`config.mk`:
```
export PLATFORM = ihp-sg13g2
export DESIGN_NAME = approx_add_err_monitor
export DESIGN_NICKNAME = d
export VERILOG_FILES = /design/src/rtl/approx_add_err_monitor.sv
export SDC_FILE = /design/constraint.sdc
export NUM_CORES = 1
export LEC_CHECK = 0
export ABC_AREA = 1
export BUFFER_PORTS_ARGS = -buffer_cell sg13g2_buf_2
export CELL_PAD_IN_SITES_DETAIL_PLACEMENT = 1
export CELL_PAD_IN_SITES_GLOBAL_PLACEMENT = 2
export CORE_ASPECT_RATIO = 1.75
export CORE_MARGIN = 20
export CORE_UTILIZATION = 40
export CTS_CLUSTER_SIZE = 6
export DETAILED_ROUTE_END_ITERATION = 10
export GPL_TIMING_DRIVEN = 0
export PLACE_DENSITY_LB_ADDON = 0.08
export RECOVER_POWER = 100
export SLEW_MARGIN = 15
export SYNTH_ARGS = -nofsm -noshare
export SYNTH_HDL_FRONTEND = slang
export SYNTH_SLANG_ARGS = --single-unit
```
`constraint.sdc`:
```
create_clock -name clk -period 11.3 [get_ports clk]
set_input_delay 0.565 -clock clk [delete_from_list [all_inputs] [get_ports clk]]
set_output_delay 0.565 -clock clk [all_outputs]
set_load 0.05 [all_outputs]
```
`src/rtl/approx_add_err_monitor.sv`:
```
// approx_add_err_monitor
// Error-metric stage for approximate adders. Each accepted sample carries two
// operands and the approximate sum. Over a programmed number of samples the
// block accumulates squared error, absolute error, the maximum absolute error
// and the count of mismatching samples.
//
// Ports:
//   clk, rst          rising-edge clock, asynchronous active-high reset
//   start             one-cycle pulse: clear results, latch num_samples, run
//   num_samples       samples per run (0 finishes immediately)
//   in_valid/in_ready sample handshake; in_a, in_b, in_approx sample data
//   busy              high while running or draining the pipeline
//   done              one-cycle pulse when the run completes
//   sum_sq_err, sum_abs_err, max_abs_err, mismatch_cnt, sample_cnt results
//   acc_ovf           sticky flag: an accumulator saturated during this run
//   sum_err           signed error sum (only when ERR_MON_BIAS_EN is defined)
//
// Optional feature macro: ERR_MON_BIAS_EN adds the saturating signed sum_err.
module approx_add_err_monitor #(
    parameter int WIDTH = 16,
    parameter int CNT_W = 20,
    parameter int ACC_W = 48
) (
    input  logic                    clk,
    input  logic                    rst,
    input  logic                    start,
    input  logic [CNT_W-1:0]        num_samples,
    input  logic                    in_valid,
    output logic                    in_ready,
    input  logic [WIDTH-1:0]        in_a,
    input  logic [WIDTH-1:0]        in_b,
    input  logic [WIDTH:0]          in_approx,
    output logic                    busy,
    output logic                    done,
    output logic [ACC_W-1:0]        sum_sq_err,
    output logic [ACC_W-1:0]        sum_abs_err,
    output logic [WIDTH:0]          max_abs_err,
    output logic [CNT_W-1:0]        mismatch_cnt,
    output logic [CNT_W-1:0]        sample_cnt,
`ifdef ERR_MON_BIAS_EN
    output logic signed [ACC_W-1:0] sum_err,
`endif
    output logic                    acc_ovf
);

    // Wide enough to add either a squared error or an accumulator plus a carry.
    localparam int SQ_W = 2 * (WIDTH + 1);
    localparam int SW   = ((ACC_W > SQ_W) ? ACC_W : SQ_W) + 1;
    localparam int EW   = ((ACC_W > WIDTH + 2) ? ACC_W : WIDTH + 2) + 1;

    typedef enum logic [1:0] {IDLE, RUN, DRAIN, DONE} state_t;

    state_t                   state;
    logic [CNT_W-1:0]         num_lat;
    logic [CNT_W-1:0]         acc_cnt;
    logic [CNT_W-1:0]         acc_cnt_inc;
    logic                     accept;
    logic                     start_go;

    logic [WIDTH:0]           exact;
    logic signed [WIDTH+1:0]  err;
    logic [WIDTH:0]           abs_c;

    logic                     s1_v;
    logic [WIDTH:0]           s1_abs;
    logic                     s1_nz;
    logic signed [WIDTH+1:0]  s1_err;
    logic                     s2_v;

    logic [SQ_W-1:0]          sq;
    logic [SW-1:0]            sq_sum;
    logic [SW-1:0]            abs_sum;
    logic [SW-1:0]            acc_max;
    logic                     sq_sat;
    logic                     abs_sat;
    logic                     e_sat;
`ifdef ERR_MON_BIAS_EN
    logic signed [EW-1:0]     e_sum;
    logic signed [EW-1:0]     e_hi;
    logic signed [EW-1:0]     e_lo;
`endif

    // Handshake and start qualification; start only acts when idle or done.
    always_comb begin
        accept      = in_valid & in_ready;
        start_go    = start & ((state == IDLE) | (state == DONE));
        acc_cnt_inc = acc_cnt + {{(CNT_W-1){1'b0}}, 1'b1};
    end

    // Stage-1 arithmetic: exact sum, signed error and its magnitude.
    always_comb begin
        exact = {1'b0, in_a} + {1'b0, in_b};
        err   = $signed({1'b0, in_approx}) - $signed({1'b0, exact});
        // Magnitude always fits in WIDTH+1 bits, so negate only the low bits.
        if (err[WIDTH+1]) begin
            abs_c = ~err[WIDTH:0] + {{WIDTH{1'b0}}, 1'b1};
        end else begin
            abs_c = err[WIDTH:0];
        end
    end

    // Stage-2 arithmetic: squared error and saturating accumulator sums.
    always_comb begin
        sq      = {{(WIDTH+1){1'b0}}, s1_abs} * {{(WIDTH+1){1'b0}}, s1_abs};
        acc_max = {{(SW-ACC_W){1'b0}}, {ACC_W{1'b1}}};
        sq_sum  = {{(SW-ACC_W){1'b0}}, sum_sq_err} + {{(SW-SQ_W){1'b0}}, sq};
        abs_sum = {{(SW-ACC_W){1'b0}}, sum_abs_err} + {{(SW-WIDTH-1){1'b0}}, s1_abs};
        sq_sat  = (sq_sum > acc_max);
        abs_sat = (abs_sum > acc_max);
`ifdef ERR_MON_BIAS_EN
        e_hi  = {{(EW-ACC_W+1){1'b0}}, {(ACC_W-1){1'b1}}};
        e_lo  = {{(EW-ACC_W+1){1'b1}}, {(ACC_W-1){1'b0}}};
        e_sum = {{(EW-ACC_W){sum_err[ACC_W-1]}}, sum_err}
              + {{(EW-WIDTH-2){s1_err[WIDTH+1]}}, s1_err};
        e_sat = (e_sum > e_hi) | (e_sum < e_lo);
`else
        e_sat = 1'b0;
`endif
    end

    // Control FSM with registered in_ready, busy and done.
    always_ff @(posedge clk or posedge rst) begin
        if (rst) begin
            state    <= IDLE;
            in_ready <= 1'b0;
            busy     <= 1'b0;
            done     <= 1'b0;
            num_lat  <= {CNT_W{1'b0}};
            acc_cnt  <= {CNT_W{1'b0}};
        end else begin
            done <= 1'b0;
            case (state)
                IDLE, DONE: begin
                    if (start) begin
                        num_lat <= num_samples;
                        acc_cnt <= {CNT_W{1'b0}};
                        if (num_samples == {CNT_W{1'b0}}) begin
                            state <= DONE;
                            done  <= 1'b1;
                        end else begin
                            state    <= RUN;
                            busy     <= 1'b1;
                            in_ready <= 1'b1;
                        end
                    end
                end
                RUN: begin
                    if (accept) begin
                        acc_cnt <= acc_cnt_inc;
                        if (acc_cnt_inc == num_lat) begin
                            state    <= DRAIN;
                            in_ready <= 1'b0;
                        end
                    end
                end
                DRAIN: begin
                    // Leave only once the last sample has reached the results.
                    if (!s1_v && !s2_v) begin
                        state <= DONE;
                        busy  <= 1'b0;
                        done  <= 1'b1;
                    end
                end
                default: begin
                    state    <= IDLE;
                    in_ready <= 1'b0;
                    busy     <= 1'b0;
                end
            endcase
        end
    end

    // Stage-1 pipeline register.
    always_ff @(posedge clk or posedge rst) begin
        if (rst) begin
            s1_v   <= 1'b0;
            s1_abs <= {(WIDTH+1){1'b0}};
            s1_nz  <= 1'b0;
            s1_err <= {(WIDTH+2){1'b0}};
        end else begin
            s1_v <= accept;
            if (accept) begin
                s1_abs <= abs_c;
                s1_nz  <= (err != {(WIDTH+2){1'b0}});
                s1_err <= err;
            end
        end
    end

    // Stage-2 result accumulation; start clears everything for a new run.
    always_ff @(posedge clk or posedge rst) begin
        if (rst) begin
            s2_v         <= 1'b0;
            sum_sq_err   <= {ACC_W{1'b0}};
            sum_abs_err  <= {ACC_W{1'b0}};
            max_abs_err  <= {(WIDTH+1){1'b0}};
            mismatch_cnt <= {CNT_W{1'b0}};
            sample_cnt   <= {CNT_W{1'b0}};
            acc_ovf      <= 1'b0;
`ifdef ERR_MON_BIAS_EN
            sum_err      <= {ACC_W{1'b0}};
`endif
        end else if (start_go) begin
            s2_v         <= 1'b0;
            sum_sq_err   <= {ACC_W{1'b0}};
            sum_abs_err  <= {ACC_W{1'b0}};
            max_abs_err  <= {(WIDTH+1){1'b0}};
            mismatch_cnt <= {CNT_W{1'b0}};
            sample_cnt   <= {CNT_W{1'b0}};
            acc_ovf      <= 1'b0;
`ifdef ERR_MON_BIAS_EN
            sum_err      <= {ACC_W{1'b0}};
`endif
        end else begin
            s2_v <= s1_v;
            if (s1_v) begin
                sum_sq_err  <= sq_sat ? {ACC_W{1'b1}} : sq_sum[ACC_W-1:0];
                sum_abs_err <= abs_sat ? {ACC_W{1'b1}} : abs_sum[ACC_W-1:0];
                if (s1_abs > max_abs_err) begin
                    max_abs_err <= s1_abs;
                end
                if (s1_nz) begin
                    mismatch_cnt <= mismatch_cnt + {{(CNT_W-1){1'b0}}, 1'b1};
                end
                sample_cnt <= sample_cnt + {{(CNT_W-1){1'b0}}, 1'b1};
                acc_ovf    <= acc_ovf | sq_sat | abs_sat | e_sat;
`ifdef ERR_MON_BIAS_EN
                if (e_sum > e_hi) begin
                    sum_err <= e_hi[ACC_W-1:0];
                end else if (e_sum < e_lo) begin
                    sum_err <= e_lo[ACC_W-1:0];
                end else begin
                    sum_err <= e_sum[ACC_W-1:0];
                end
`endif
            end
        end
    end

endmodule
```
# [After elaboration in Yosys (flattened, before gate mapping)]
# Cells that the tools add are included.
[word_totals] input_bits=73 ff_bits=219 wordCells=100 output_inout_bits=157
[op_classes] bitwise=6 reduce_logical=19 n_eq_ne=9 n_addsub=8 mul=1 n_lt_le_gt_ge=3 muxes=38
[ops] op="48-bit 2-to-1 mux" count=6
[ops] op="20-bit 2-to-1 mux" count=7
[ops] op="49-bit by 48-bit greater-than comparator with 1-bit output (second input constant)" count=2
[ops] op="17-bit 2-to-1 mux" count=4
[ops] op="20-bit by 1-bit adder with 20-bit output (second input constant)" count=3
[ops] op="48-bit by 17-bit adder with 49-bit output" count=1
[ops] op="48-bit by 34-bit adder with 49-bit output" count=1
[ops] op="20-bit case mux with 2 select lines" count=1
[ops] op="17-bit by 17-bit multiplier with 34-bit output" count=1
[ops] op="20-bit equality test" count=1
[ops] op="20-bit logical NOT" count=1
[ops] op="18-bit nonzero test" count=1
[ops] op="17-bit by 17-bit subtractor with 18-bit output" count=1
[ops] op="16-bit by 16-bit adder with 17-bit output" count=1
[ops] op="17-bit by 1-bit adder with 17-bit output (second input constant)" count=1
[ops] op="17-bit greater-than comparator" count=1
[ops] op="17-bit inverter" count=1
[ops] op="1-bit 2-to-1 mux" count=11
[ops] op="2-bit 2-to-1 mux" count=5
[ops] op="2-bit != test (second input constant)" count=5
[ops] op="2-bit nonzero test" count=5
[ops] op="4-bit AND reduction" count=2
[ops] op="1-bit case mux with 2 select lines" count=3
[ops] op="2-bit case mux with 3 select lines" count=1
[ops] op="other kinds (11)" count=18

# [Longest topological paths before layout]
# Gate-level depths: netlist of the first run.
[depth] word_depth=7 ltp_mapped=55 mapped_depth_nobuf=53

# [Worst setup path after synthesis of the first run]
# No wires, ideal clock.
[synth_path] path_kind="reg-to-reg" startpoint="reg s1_abs[3]" endpoint="reg sum_sq_err[24]" setup_time_ns=0.130 t_required_ns=11.170 t_arrival_ns=3.440 path_slack_ns=7.730 stages_incl_launch_ff=40 period_less_slack_ns=3.570 n_path_buf=5 path_cell_list="dfrbpq_1 buf_16 nand2_2 buf_8 nor2_1 inv_1 and2_1 buf_2 xnor2_1 xnor2_1 xnor2_1 xnor2_1 xor2_1 xnor2_1 xor2_1 xor2_1 xor2_1 nand2_1 (+4 left out) nor2_1 nand2_2 nand2_2 nand2_2 nand2_2 nand2_2 nand2_2 nand2_2 nand2_2 nand2_2 nand2_2 nand3_1 nand2_2 nand3_1 buf_8 buf_8 a21o_1 o21ai_1"
[synth_via] elab_chain_len=6
[synth_rtl] element="from (decl)" line="65" text="logic [WIDTH:0] s1_abs;"
[synth_rtl] element="from (signal assigned)" line="177" text="s1_abs <= {(WIDTH+1){1'b0}};"
[synth_rtl] element="from (signal assigned)" line="183" text="s1_abs <= abs_c;"
[synth_rtl] element="17-bit by 17-bit multiplier with 34-bit output (*)" line="104" text="sq = {{(WIDTH+1){1'b0}}, s1_abs} * {{(WIDTH+1){1'b0}}, s1_abs};"
[synth_rtl] element="48-bit by 34-bit adder with 49-bit output (*)" line="106" text="sq_sum = {{(SW-ACC_W){1'b0}}, sum_sq_err} + {{(SW-SQ_W){1'b0}}, sq};"
[synth_rtl] element="49-bit by 48-bit greater-than comparator with 1-bit output" line="108" text="sq_sat = (sq_sum > acc_max);"
[synth_rtl] element="48-bit 2-to-1 mux (*)" line="217" text="sum_sq_err <= sq_sat ? {ACC_W{1'b1}} : sq_sum[ACC_W-1:0];"
[synth_rtl] element="48-bit 2-to-1 mux (*)" line="216" text="if (s1_v) begin"
[synth_rtl] element="48-bit 2-to-1 mux (*)" line="203" text="end else if (start_go) begin"
[synth_rtl] element="to (signal assigned)" line="194" text="sum_sq_err <= {ACC_W{1'b0}};"
[synth_rtl] element="to (signal assigned)" line="205" text="sum_sq_err <= {ACC_W{1'b0}};"
[synth_rtl] element="to (signal assigned)" line="217"
[synth_rtl] element="to (decl)" line="35" text="output logic [ACC_W-1:0] sum_sq_err,"
# Mark *: on every way between the ends. The rest lies on a longest branch, timed or not. The select of a mux whose other input is x is not followed.
# A chain may end at the register's enable or synchronous reset.

# [Worst setup path after layout of the first run]
[layout_path] startpoint="reg s1_abs[1]" endpoint="reg sum_sq_err[32]"
# The elaborated chain is that of the path after synthesis.

==> results of run 1 <==
-- cell type report --
| class | instances | area share [%] |
|---|---|---|
| timing repair buffer | 357 | 5.89 |
| sequential | 219 | 23.2 |
| buffer | 147 | 4.52 |
| clock buffer | 50 | 4.86 |
| multi-input combinational | 2655 | 56.0 |
| inverter | 456 | 5.55 |
-- cell usage after synthesis (all sizes together) (46+ instances only) --
master	n	area share (%)
inv	456	6.2
a21oi	262	5.8
dfrbpq	219	26
a22oi	46	1.2
xor2	138	4.8
nand3	154	3.4
o21ai	228	5.0
xnor2	361	13
nand2b	99	2.2
nor3	61	1.4
buf	147	5.5
nor2b	101	2.2
nand2	702	13
a21o	79	2.4
nor2	339	6.0
-- routing by layer --
metal / share of wire, % / up-vias / global-route usage, % / wire, um
Metal5: 0.030 / - / 0 / 36
Metal4: 5.8 / 2 / 1.21 / 6980
Metal3: 37 / 616 / 15.5 / 44100
Metal2: 58 / 10800 / 32.9 / 69700
Metal1: - / 11900 / - / -
-- cells by family after synthesis --
group	count (synthesis)	share of synthesized area, %
AND/OR/NAND/NOR	1529	30.2
AO/OA/AOI/OAI	617	14.5
buffers and inverters	603	11.7
XOR/XNOR	499	17.4
flip-flops	219	25.8
multiplexers	10	0.437
-- flip-flops by register name, indices dropped and copies added, names as in the netlist --
signal,count
in_ready,1
s2_v,1
max_abs_err,17
sum_abs_err,48
acc_ovf,1
state,2
num_lat,20
s1_abs,17
acc_cnt,20
sample_cnt,20
s1_nz,1
done,1
busy,1
s1_v,1
mismatch_cnt,20
sum_sq_err,48
-- per-stage QoR --
stage               cells  hold slack, ps  worst slack, ps  utilization, %
floorplan            3477             268             6820               -
global placement     3706             277             4690            42.3
detailed placement   3834             288             5830            43.2
CTS                  3884             296             5810            45.4
global route         3884             317             4470            44.8
finish               3884             296             5300            44.8
-- final timing paths --
check / slack [ps] / endpoint
min in group asynchronous: 950 / sum_sq_err[21]
max in group asynchronous: 9280 / s1_abs[7]
min: 300 / acc_cnt[2]
min reg2reg: 300 / acc_cnt[2]
max: 5300 / sum_sq_err[32]
max reg2reg: 5300 / sum_sq_err[32]
-- cell usage in the layout (no fill, tap or decap) --
cell / n
nor3_2: 2
nand3b_1: 11
a21oi_2: 1
a21oi_1: 261
nor2b_1: 99
mux2_1: 10
or2_1: 2
a221oi_1: 2
xor2_1: 138
buf_1: 366
buf_8: 26
xnor2_1: 361
buf_4: 11
nor2_2: 6
o21ai_1: 228
dlygate4sd2_1: 1
buf_16: 62
a22oi_1: 46
inv_8: 1
or2_2: 1
nand2_2: 84
nor2_1: 333
nand3_1: 154
and3_1: 1
nand2b_1: 96
a21o_1: 79
inv_1: 432
nand2b_2: 3
inv_2: 16
inv_4: 7
nor2b_2: 2
nor3_1: 59
nor4_1: 10
nand4_1: 17
and2_1: 31
nand2_1: 618
dfrbpq_1: 219
buf_2: 88
-- worst reg2reg max path, delay by kind of cell, from the launching register on --
family | cells | stage delay (ps)
XOR/XNOR | 7 | 1000
flip-flops | 1 | 190
AO/OA/AOI/OAI | 1 | 200
buffers and inverters | 9 | 1890
AND/OR/NAND/NOR | 30 | 2570
==> impl_metrics.toml, run 1 <==
[global_routing]
antenna_found_initial = 0
grt_pass1_wl_mm = 179
grt_max_degree = 9
grtUsageTotal_pct = 11.9
grt-ovfl-total = 0
grt_pass1_vias = 23600

[finish]
multi_input_area_sq_um = 25800
nets = 3955
regArea_sq_um = 10700
syn2layout_area_growth_pct = 11.2
nFillCells = 7871
diodes = 0
design_area_sq_um = 46200
drive_gt1_share_pct = 7.98

[timing]
relSlewSlack_pct = 81.2
hold_viol_final = 0
fmax_ghz = 0.167
fin_crit_ps = 6000
setup_viol = 0
fin_tns_setup_ps = 0
clock_skew_ps = 14.7
drv_fanout = 0
post-route-period-util_pct = 53.1
drv_slew = 0
rsz0062_at_grt = "no"
worstMarginPinSlew_ps = 471

[yosys]
dominantRegCellSynth = "dfrbpq_1"
syn-mean-instance-area_sq_um = 11.9
ys_seq_area_share_pct = 25.8
ys_warn_count = 1
synth_seq_cells = 219
synth_cells = 3477
synth.distinct_cells = 37
synthesis.nets = 3550
synth_area_sq_um = 41500

[route]
drcViolationCount = 0
drt_pre_antenna_iters = 5
routed_wl_mm = 121
via_per_inst = 6.01
ant_nets = 0
dr_total_vias = 23400
first_iter_violations = 1244
drt-wirelength-per-cell_um = 31.1

[worst_hold_path]
whs_path_depth = 2
hold_class = "flip-flop to flip-flop"
hp-start = "acc_cnt[2]"

[clock_tree]
cts_num_sinks = 219
post_cts_resized = 0
htreeDepth = 3
cts_buffers = 46
cts_root_buf = "buf_16"
hold_buffers = 0
postCtsSetupRepairBufs = 0
cts_tree = "built"
clk_latency_ps = 280
cts_buffer_depth = 3
cts.clk_slew.worst_paths_ps = 20

[die]
die_h_um = 466
die-area_sq_um = 132000
fp.coreArea_sq_um = 103000
pin_count = 230
start_util_pct = 40.3
taps = 0
placementRows = 112
chipWidth_um = 284

[setup_path]
path_max_fanout = 8
critical_path_buf_inv_count = 9
critPathMaxStageDelay_ps = 350
cp-start-kind = "flip-flop"
critPathSlowestCell = "buf_1"
cp-end-kind = "flip-flop"
cp.arrival_ps = 6150
path_depth = 47
crit_family = "simple AND/OR/NAND/NOR gates"
required_ps = 11450
worstSetupStartpoint = "s1_abs[1]"
critPathKind = "flip-flop to flip-flop"
r2r_cells = 47
rr_startpoint = "s1_abs[1]"
crit_path_frequent_cell = "nand2_1"

[placement]
place_congestion = 0.561
dpl_cell_area_sq_um = 44500
portBuffers = 229
dp_hpwl_mm = 103

[run]
drv_cap = 0

[outcome]
outcome = "completed"
Power of run 1 is not shown: default switching activity piles up to over one toggle a cycle in this logic, so the estimate is an artifact.
==> inputs of run 2 (changes only) <==
--- a/config.mk
+++ b/config.mk
@@ -11,7 +11,7 @@
 export CELL_PAD_IN_SITES_GLOBAL_PLACEMENT = 2
 export CORE_ASPECT_RATIO = 1.75
 export CORE_MARGIN = 20
-export CORE_UTILIZATION = 40
+export CORE_UTILIZATION = 38
 export CTS_CLUSTER_SIZE = 6
 export DETAILED_ROUTE_END_ITERATION = 10
 export GPL_TIMING_DRIVEN = 0
==> constraint.sdc (replaced) <==
create_clock -name clk -period 6.2 [get_ports clk]
set_input_delay 0.31 -clock clk [delete_from_list [all_inputs] [get_ports clk]]
set_output_delay 0.31 -clock clk [all_outputs]
set_load 0.05 [all_outputs]
==> run 2 against run 1 <==
Effect of this change:
- sequential share of layout area shrank 0.067 points
- largest cell class unchanged
- global-route usage shrank 0.52 points
- critical endpoint is now sum_abs_err[33]
- final area is 0.29% higher
- clock skew is 2.2 ps lower
- register-to-register slack lost 4700 ps
- sequential cell count unchanged
- worst setup slack got worse by 4700 ps
- count of clock-buffer cells in the layout unchanged
==> impl_metrics.toml, run 2 (same netlist as run 1, synthesis figures left out) <==
[setup_path]
regToRegEndpoint = "sum_abs_err[33]"
cp-end-kind = "flip-flop"
critPathMaxStageDelay_ps = 270
critPathSlowestCell = "buf_1"
cp.arrival_ps = 5720
r2r_slack_ps = 610
rr_startpoint = "s1_abs[1]"
critical_path_buf_inv_count = 8
required_ps = 6330
path_max_fanout = 8
r2r_cells = 37
crit_family = "compound AO/OA/AOI/OAI gates"
cp-start-kind = "flip-flop"
critPathKind = "flip-flop to flip-flop"

[die]
start_util_pct = 38.6
chipWidth_um = 290
fp.coreArea_sq_um = 108000
taps = 0
pin_count = 230
die-area_sq_um = 138000
placementRows = 114
die_h_um = 477

[finish]
fin_cells = 3884
top_regs = "sum_abs_err: 48 flops, sum_sq_err: 48 flops"
nets = 3955
regArea_sq_um = 10700
most-common-layout-cells = "603 x nand2_1, 432 x inv_1, 363 x buf_1"
syn2layout_area_growth_pct = 11.5
design_area_sq_um = 46300
final_core_util_pct = 43.1
diodes = 0
drive_gt1_share_pct = 8.47
multi_input_area_sq_um = 25900
final_common_cell = "nand2_1"
nFillCells = 8204

[timing]
clock_skew_ps = 12.4
relSlewSlack_pct = 81.9
post-route-period-util_pct = 90.2
rsz0062_at_grt = "no"
worstMarginPinSlew_ps = 454
fmax_ghz = 0.179
setup_viol = 0
hold_slack_ps = 224
drv_fanout = 0
hold_viol_final = 0
drv_slew = 0
fin_crit_ps = 5590

[clock_tree]
post_cts_resized = 0
cts_buffers = 46
cts.clk_slew.worst_paths_ps = 20
cts_tree = "built"
htreeDepth = 3
cts_num_sinks = 219
postCtsSetupRepairBufs = 0
clk_latency_ps = 280
cts_buffer_depth = 3
hold_buffers = 0
cts_root_buf = "buf_16"

[global_routing]
grt_max_degree = 9
antenna_found_initial = 1
grt-ovfl-total = 0
grt_pass1_vias = 23600
grt_pass1_wl_mm = 180
grtUsageTotal_pct = 11.4

[route]
via_per_inst = 5.98
wl_metal3_mm = 44.7
drt-wirelength-per-cell_um = 31.3
dr_total_vias = 23200
routed_wl_mm = 122
wl_metal2_mm = 69.7
route.metal4.wl_mm = 7.17
drt_pre_antenna_iters = 5
drcViolationCount = 0
ant_nets = 0
first_iter_violations = 1342

[placement]
portBuffers = 229
dp_hpwl_mm = 104
place_congestion = 0.546
dpl_cell_area_sq_um = 44500
dpl.cell_count = 3834

[run]
drv_cap = 0

[worst_hold_path]
whs_path_depth = 3
hp-start = "num_samples[9]"
hold_class = "input port to flip-flop"
whs_endpoint = "num_lat[9]"

[outcome]
outcome = "completed"
==> run 2: metal layers <==
metal | up-vias | GRT usage [%] | share of wire (%)
Metal1 | 11900 | - | -
Metal2 | 10700 | 31.1 | 57
Metal3 | 562 | 14.9 | 37
Metal4 | 5 | 1.32 | 5.9
Metal5 | - | 0 | 0.0074
==> run 2: final cells by class <==
| type | count | share of cell area (%) |
|---|---|---|
| inverter | 456 | 5.53 |
| sequential | 219 | 23.2 |
| timing repair buffer | 357 | 5.87 |
| buffer | 147 | 4.68 |
| multi-input combinational | 2655 | 55.9 |
| clock buffer | 50 | 4.85 |
==> run 2: how the worst max path moves through the flow <==
stage,cells past startpoint,slack [ps],endpoint,start
after floorplan,1,1970,acc_cnt[0],rst
after global placement,2,-210,sum_sq_err[22],rst
after detailed placement,46,730,sum_sq_err[31],s1_abs[1]
after CTS,46,710,sum_sq_err[31],s1_abs[1]
after global routing,45,60,sum_sq_err[2],s1_abs[1]
final,37,610,sum_abs_err[33],s1_abs[1]
==> run 2: per-stage QoR <==
step           setup WS [ps]  setup TNS, ps
6_report                 606              0
5_1_grt                 63.3              0
4_1_cts                  711              0
3_5_place_dp             725              0
3_3_place_gp            -209         -12090
2_1_floorplan           1970              0
==> run 2: worst min-delay path, cell delays in order <==
cell and delay, ps:
buf_2 60, inv_1 40, a21oi_1 50
Power of run 2 is left out for the same reason.
